`src/rtl/cello_tt_sweep_ctrl.sv`:
```
`default_nettype none
// ============================================================================
//  Module      : cello_tt_sweep_ctrl
//  Description : Truth-table sweep sequencer for a 4-input/1-output Cello
//                logic circuit. Walks all 16 input vectors and holds each one
//                for a settle window before sampling the circuit output. It
//                then records the measured table and checks it bit by bit
//                against the expected table.
//  Revision    : 1.0 - initial release
// ============================================================================
module cello_tt_sweep_ctrl #(
    parameter logic [15:0] TT_EXPECTED   = 16'h0239,
    parameter int          SETTLE_CYCLES = 8,
    parameter int          CNT_W         = 8
) (
    input  logic        clk,
    input  logic        rst_n,
    input  logic        start,
    input  logic        abort,
    input  logic        dut_out,
    output logic        in1,
    output logic        in2,
    output logic        in3,
    output logic        in4,
    output logic        busy,
    output logic        done,
    output logic        pass,
    output logic [15:0] captured,
    output logic [15:0] mismatch_mask,
    output logic [4:0]  fail_count
);

    localparam logic [1:0] S_IDLE   = 2'd0;
    localparam logic [1:0] S_SETTLE = 2'd1;
    localparam logic [1:0] S_SAMPLE = 2'd2;
    localparam logic [1:0] S_DONE   = 2'd3;

    // Settle counter counts down to zero, so SETTLE_CYCLES-1 gives exactly
    // SETTLE_CYCLES cycles in SETTLE.
    localparam logic [CNT_W-1:0] CNT_RELOAD = CNT_W'(SETTLE_CYCLES - 1);

    logic [1:0]       r_state;
    logic [3:0]       r_idx;
    logic [3:0]       r_vec;
    logic [CNT_W-1:0] r_cnt;
    logic             w_miss;

    // Mismatch of the current sample against the expected table entry
    assign w_miss = dut_out ^ TT_EXPECTED[r_idx];

    // Output decode: drive bits map in1 = MSB of the vector index
    assign in1  = r_vec[3];
    assign in2  = r_vec[2];
    assign in3  = r_vec[1];
    assign in4  = r_vec[0];
    assign busy = (r_state == S_SETTLE) || (r_state == S_SAMPLE);
    assign done = (r_state == S_DONE);

    // Sweep sequencer: vector drive, settle timing, capture and compare
    always_ff @(posedge clk) begin
        if (!rst_n) begin
            r_state       <= S_IDLE;
            r_idx         <= 4'd0;
            r_vec         <= 4'd0;
            r_cnt         <= '0;
            pass          <= 1'b0;
            captured      <= 16'd0;
            mismatch_mask <= 16'd0;
            fail_count    <= 5'd0;
        end else begin
            case (r_state)
                S_IDLE: begin
                    // abort has priority over start
                    if (start && !abort) begin
                        r_idx         <= 4'd0;
                        r_vec         <= 4'd0;
                        r_cnt         <= CNT_RELOAD;
                        pass          <= 1'b0;
                        captured      <= 16'd0;
                        mismatch_mask <= 16'd0;
                        fail_count    <= 5'd0;
                        r_state       <= S_SETTLE;
                    end
                end
                S_SETTLE: begin
                    if (abort) begin
                        r_vec   <= 4'd0;
                        pass    <= 1'b0;
                        r_state <= S_IDLE;
                    end else if (r_cnt == '0) begin
                        r_state <= S_SAMPLE;
                    end else begin
                        r_cnt <= r_cnt - 1'b1;
                    end
                end
                S_SAMPLE: begin
                    // An abort here discards this sample; partial results stay
                    if (abort) begin
                        r_vec   <= 4'd0;
                        pass    <= 1'b0;
                        r_state <= S_IDLE;
                    end else begin
                        captured[r_idx]      <= dut_out;
                        mismatch_mask[r_idx] <= w_miss;
                        fail_count           <= fail_count + {4'd0, w_miss};
                        if (r_idx == 4'd15) begin
                            r_state <= S_DONE;
                        end else begin
                            r_idx   <= r_idx + 4'd1;
                            r_vec   <= r_idx + 4'd1;
                            r_cnt   <= CNT_RELOAD;
                            r_state <= S_SETTLE;
                        end
                    end
                end
                S_DONE: begin
                    // fail_count is final here; results stay until the next start
                    pass    <= (fail_count == 5'd0);
                    r_vec   <= 4'd0;
                    r_state <= S_IDLE;
                end
                default: begin
                    r_state <= S_IDLE;
                end
            endcase
        end
    end

endmodule
`default_nettype wire

```
`config.mk`:
```
export PLATFORM = ihp-sg13g2
export DESIGN_NAME = cello_tt_sweep_ctrl
export DESIGN_NICKNAME = d
export VERILOG_FILES = /design/src/rtl/cello_tt_sweep_ctrl.sv
export SDC_FILE = /design/constraint.sdc
export NUM_CORES = 1
export LEC_CHECK = 0
export BUFFER_PORTS_ARGS = -buffer_cell sg13g2_buf_4
export CAP_MARGIN = 20
export CORE_MARGIN = 25
export CORE_UTILIZATION = 40
export DETAILED_ROUTE_END_ITERATION = 7
export GPL_ROUTABILITY_DRIVEN = 1
export PLACE_DENSITY_LB_ADDON = 0.15
export SLEW_MARGIN = 20
export SYNTH_ARGS = -nofsm -noshare
export SYNTH_HDL_FRONTEND = slang
export SYNTH_SLANG_ARGS = --single-unit
```
`constraint.sdc`:
```
create_clock -name clk -period 1.5 [get_ports clk]
set_input_delay 0.075 -clock clk [delete_from_list [all_inputs] [get_ports clk]]
set_output_delay 0.075 -clock clk [all_outputs]
set_load 0.005 [all_outputs]
```
==> flow_summary.json, run 1 <==
{
  "grt_pass1_wl_um": 17300,
  "worstMarginPinSlew_ns": 0.327,
  "cts_tree": "done",
  "maxCapViolCount": 0,
  "post-cts-setup-buffer-count": 0,
  "violations": "fanout limit",
  "row_count": 30,
  "seq_area_frac_synth": 0.528,
  "dr.pass1.iters": 4,
  "synth-main-ff-cell": "dfrbpq_1",
  "drt_iter0_drc": 142,
  "metal4_usage": 0,
  "viasPerCell": 5.55,
  "hpwl_um": 8430,
  "grt_pass1_vias": 2770,
  "grt_busiest_layer": "Metal2",
  "grt_max_degree": 17,
  "dr_wl_metal4_um": 77,
  "antenna_found_initial": 0,
  "drv_fanout": 1,
  "finalCritPeriodShare": 0.861,
  "cp.arrival_ns": 1.51,
  "antenna_cells": 0,
  "finalSetupTns_ns": 0,
  "grtUsagemetal3": 0.0890,
  "core_area_um2": 13000,
  "min_path_type": "input pin to register",
  "ys_types": 33,
  "setup_viol": 0,
  "critPathKind": "register to register",
  "clockBufferDepth": 2,
  "wl_um": 10700,
  "metal2_length_um": 6010,
  "critPathLaunchType": "register",
  "h-tree-depth": 4,
  "rsz0062_at_grt": "false",
  "drc": 0,
  "wire_per_inst_um": 23.2,
  "vias": 2574,
  "slew_headroom": 0.870,
  "fmax_ghz": 0.775,
  "synth_seq_cells": 57,
  "nWellTaps": 0,
  "fin_skew_ns": 0.00651,
  "final_nets": 464,
  "synth_area_um2": 5290,
  "cts.sink_count": 57,
  "ios": 49,
  "synthesis.instances": 325,
  "die_w_um": 165,
  "finalPower_uw": 3510,
  "clk_pin_slew_ns": 0.03,
  "gp_congestion": 0.480,
  "antenna_left": 0,
  "syn_to_final_growth_pct": 29.4,
  "grt_util_all_layers": 0.0574,
  "wl_metal3_um": 4660,
  "dieArea_um2": 27200,
  "io_buffers": 48,
  "clk_latency_ns": 0.33,
  "cp-end-kind": "register",
  "hold_violations": 0,
  "cellLeakagePower_uw": 0.411,
  "gr-total-overflow": 0,
  "metal2_usage": 0.147,
  "drive_gt1_frac": 0.164,
  "fin_crit_ns": 1.29,
  "status": "finished with violations",
  "p_per_area_nw_per_um2": 512,
  "vdd_drop_max_uv": 4870,
  "crit_fanout": 8,
  "fp.dieH_um": 165,
  "clockRootBuffer": "buf_4",
  "cts_resized": 0,
  "cp.required_ns": 1.72,
  "slew_violations": 0,
  "start_util": 0.409,
  "cts_made_buffers": 17,
  "yosys_warnings": 1,
  "synth_area_per_cell_um2": 16.3
}
[through the flow]
stage / worst slack, ns / cells / area (um^2) / utilization / hold slack (ns)
3_5_place_dp: 0.239 / 439 / 6400 / 0.494 / 0.280
3_3_place_gp: 0.223 / 439 / 6400 / 0.494 / 0.278
5_1_grt: 0.0790 / 464 / 6850 / 0.529 / 0.114
6_report: 0.209 / 464 / 6850 / 0.529 / 0.104
4_1_cts: 0.222 / 464 / 6850 / 0.529 / 0.0947
2_1_floorplan: 0.375 / 381 / 5700 / - / 0.185
[synth_stat cells (2+ instances only)]
| cell | number | area, um^2 |
|---|---|---|
| a21o_1 | 3 | 38.1 |
| a21oi_1 | 31 | 281 |
| a22oi_1 | 40 | 434 |
| and2_1 | 10 | 90.7 |
| and3_1 | 2 | 25.4 |
| buf_1 | 9 | 65.3 |
| buf_2 | 7 | 63.5 |
| buf_4 | 2 | 29.0 |
| buf_8 | 3 | 70.8 |
| dfrbpq_1 | 57 | 2790 |
| inv_1 | 9 | 49.0 |
| nand2_1 | 17 | 123 |
| nand2b_1 | 10 | 90.7 |
| nand3_1 | 3 | 27.2 |
| nand3b_1 | 2 | 25.4 |
| nand4_1 | 3 | 32.7 |
| nor2_1 | 55 | 399 |
| nor2b_1 | 6 | 54.4 |
| nor3_1 | 9 | 81.6 |
| nor3_2 | 2 | 32.7 |
| nor4_1 | 5 | 54.4 |
| o21ai_1 | 21 | 191 |
| or2_1 | 4 | 36.3 |
| xor2_1 | 6 | 87.1 |
[kinds of logic after synthesis]
| logic type | count (synthesis) | synth area share |
|---|---|---|
| flops | 57 | 0.528 |
| buf+inv | 30 | 0.0524 |
| simple gates | 136 | 0.224 |
| other cells | 1 | 0.00137 |
| xor+xnor | 6 | 0.0165 |
| compound gates | 95 | 0.178 |
[layout by cell type, fill, tap and decap left out, types with 6 or more instances in the layout]
cell      instances
dfrbpq_1         57
tiehi            57
nor2_1           55
buf_4            50
a22oi_1          40
a21oi_1          31
buf_1            28
o21ai_1          21
nand2_1          17
inv_1            16
buf_8            16
and2_1           10
nand2b_1         10
nor3_1            9
nor2b_1           6
xor2_1            6
[path summary, 6_finish.rpt]
kind	from	end	slack, ns	cells past startpoint
max	r_idx[1]	register	0.21	7
min	abort	pass	0.10	5
max reg2reg	r_idx[1]	register	0.21	7
min reg2reg	r_vec[2]	r_vec[2]	0.30	2
[critical path, cell delays in order, from the launching register on]
cell      delay [ns]
dfrbpq_1        0.24
buf_1           0.18
nand2_1         0.17
o21ai_1         0.13
a21oi_1         0.10
nand3b_1        0.14
and2_1          0.10
a21o_1          0.11
[area by class of cell]
cell class	count	area, um^2
Fill cell	777	6100
Sequential cell	57	2790
Multi-Input combinational cell	237	2220
Timing Repair Buffer	80	949
Tie cell	57	414
Clock buffer	17	392
Inverter	9	49.0
Clock inverter	7	38.1
[power breakdown]
part | internal, uW | total [uW] | switching (uW)
Clock | 816 | 1270 | 454
Sequential | 2070 | 2080 | 7.69
Combinational | 53.7 | 160 | 106
[per-layer routing]
layer,share of wire,vias up
Metal1,-,1406
Metal4,0.0072,0
Metal5,0,-
Metal3,0.43,19
Metal2,0.56,1149
[registers in the layout (all words and copies together), names as in the netlist, named ones only]
| name | cells |
|---|---|
| pass | 1 |
| r_idx | 4 |
| fail_count | 5 |
| r_cnt | 8 |
| r_state | 2 |
| mismatch_mask | 16 |
| captured | 16 |
| r_vec | 4 |
[what timing repair did]
action,in CTS,in global routing
endpoints found under the setup margin,0,0
hold endpoints to repair,4,0
hold buffers,1,0
Power figures use the tool's default switching activity.
==> run 2: changes to the inputs <==
CORE_MARGIN = 20   (was 25)
==> flow_summary.json, run 2 (same netlist as run 1, synthesis figures left out) <==
{
  "status": "finished with violations",
  "violations": "fanout limit",
  "crit_fanout": 7,
  "slew_violations": 0,
  "gp_congestion": 0.501,
  "dieArea_um2": 24000,
  "clkPwrFrac": 0.365,
  "multi_input_area_um2": 2220,
  "clk_pin_slew_ns": 0.03,
  "clockBufferDepth": 2,
  "drc": 0,
  "drive_gt1_frac": 0.163,
  "final_nets": 461,
  "h-tree-depth": 4,
  "fp.dieH_um": 155,
  "power_switching_uw": 578,
  "critPathKind": "register to register",
  "p_per_area_nw_per_um2": 514,
  "gr-total-overflow": 0,
  "layout_common_cells": "dfrbpq_1, tiehi, nor2_1, buf_4, a22oi_1",
  "seq_area_um2": 2790,
  "hold_violations": 0,
  "pwr-share-seq": 0.590,
  "drt_iter0_drc": 156,
  "wl_um": 10400,
  "rsz0062_at_grt": "false",
  "cts_tree": "done",
  "min_path_type": "input pin to register",
  "die_w_um": 155,
  "start_util": 0.421,
  "ios": 49,
  "setup_viol": 0,
  "grt_pass1_vias": 2715,
  "p_int_uw": 2940,
  "placed_area_um2": 6390,
  "dr.pass1.iters": 4,
  "grt_util_all_layers": 0.0621,
  "antenna_cells": 0,
  "vdd_drop_max_uv": 6750,
  "finalInstanceArea_um2": 6840,
  "fin_skew_ns": 0.00403,
  "place_ws_ns": 0.216,
  "finalCritPeriodShare": 0.866,
  "cp.arrival_ns": 1.51,
  "switching_share": 0.165,
  "cts_made_buffers": 17,
  "grt_pass1_wl_um": 16600,
  "row_count": 29,
  "fmax_ghz": 0.770,
  "antenna_found_initial": 0,
  "top_regs": "captured x16, mismatch_mask x16, r_cnt x8",
  "vias": 2614,
  "grt_max_degree": 17,
  "cp-end-kind": "register",
  "hpwl_um": 7970,
  "cp.required_ns": 1.71,
  "critPathLaunchType": "register",
  "fill_cells": 713,
  "antenna_left": 0,
  "drv_fanout": 1,
  "maxCapViolCount": 0,
  "wl_metal3_um": 4740,
  "io_buffers": 48,
  "wire_per_inst_um": 22.5,
  "viasPerCell": 5.67,
  "finalSetupTns_ns": 0,
  "worstMarginPinSlew_ns": 0.322,
  "core_area_um2": 12600,
  "cts.sink_count": 57,
  "fin_crit_ns": 1.30,
  "syn_to_final_growth_pct": 29.1,
  "clk_latency_ns": 0.33,
  "setup_ws_ns": 0.201,
  "power_frac_comb": 0.045,
  "dr_wl_metal4_um": 238,
  "cts_resized": 0,
  "metal2_length_um": 5400,
  "nWellTaps": 0,
  "clockRootBuffer": "buf_4",
  "slew_headroom": 0.871,
  "cellLeakagePower_uw": 0.396
}
==> run 2: cell count changes in the layout (fill, tap and decap cells not counted) <==
| cell | previous run | this run |
|---|---|---|
| buf_8 | 16 | 17 |
| buf_2 | 2 | 1 |
| buf_1 | 28 | 26 |
| buf_4 | 50 | 49 |
==> run 2: critical path, cell delays in order (launching register included) <==
cell,delay [ns]
dfrbpq_1,0.24
buf_1,0.15
nor2b_1,0.17
nand2b_1,0.13
a21oi_1,0.25
o21ai_1,0.09
a22oi_1,0.10
nor2_1,0.04
==> run 2: power groups by stage <==
stage               clock, uW  sequential (uW)  combinational, uW
detailed placement          0             2100                153
floorplan                   0             2090                126
finish                   1280             2080                158
CTS                      1310             2070                155
global placement            0             2100                152
global route             1370             2080                178
==> run 2: routing by layer <==
layer | part of all wire | GRT usage | vias up
Metal5 | 0.00019 | 0 | -
Metal4 | 0.023 | 0 | 2
Metal3 | 0.46 | 0.104 | 49
Metal2 | 0.52 | 0.150 | 1168
Metal1 | - | - | 1395
==> run 2: what timing repair did <==
item                                   CTS  global route
hold buffers                             1             0
endpoints found under the hold margin    5             0
setup buffers                            0             0
==> run 2: path summary, 6_finish.rpt <==
check / startpoint / endpoint / slack [ns] / depth (start not counted)
worst max-delay path: r_state[1] / r_cnt[5] / 0.20 / 7
worst min-delay path: abort / pass / 0.08 / 5
worst max register to register: r_state[1] / r_cnt[5] / 0.20 / 7
worst min register to register: r_vec[3] / r_vec[3] / 0.29 / 2
==> run 2: final cells by class <==
type / count / area share
Inverter: 9 / 0.00717
Clock buffer: 17 / 0.0573
Clock inverter: 7 / 0.00557
Multi-Input combinational cell: 237 / 0.324
Sequential cell: 57 / 0.408
Tie cell: 57 / 0.0605
Timing Repair Buffer: 77 / 0.137
==> run 2: through the flow <==
stage	power [uW]	hold WS, ns	util	cells
3_3_place_gp	2250	0.266	0.508	436
3_5_place_dp	2250	0.259	0.508	436
4_1_cts	3540	0.0661	0.544	461
5_1_grt	3630	0.0686	0.544	461
2_1_floorplan	2220	0.185	-	381
6_report	3520	0.0830	0.544	461
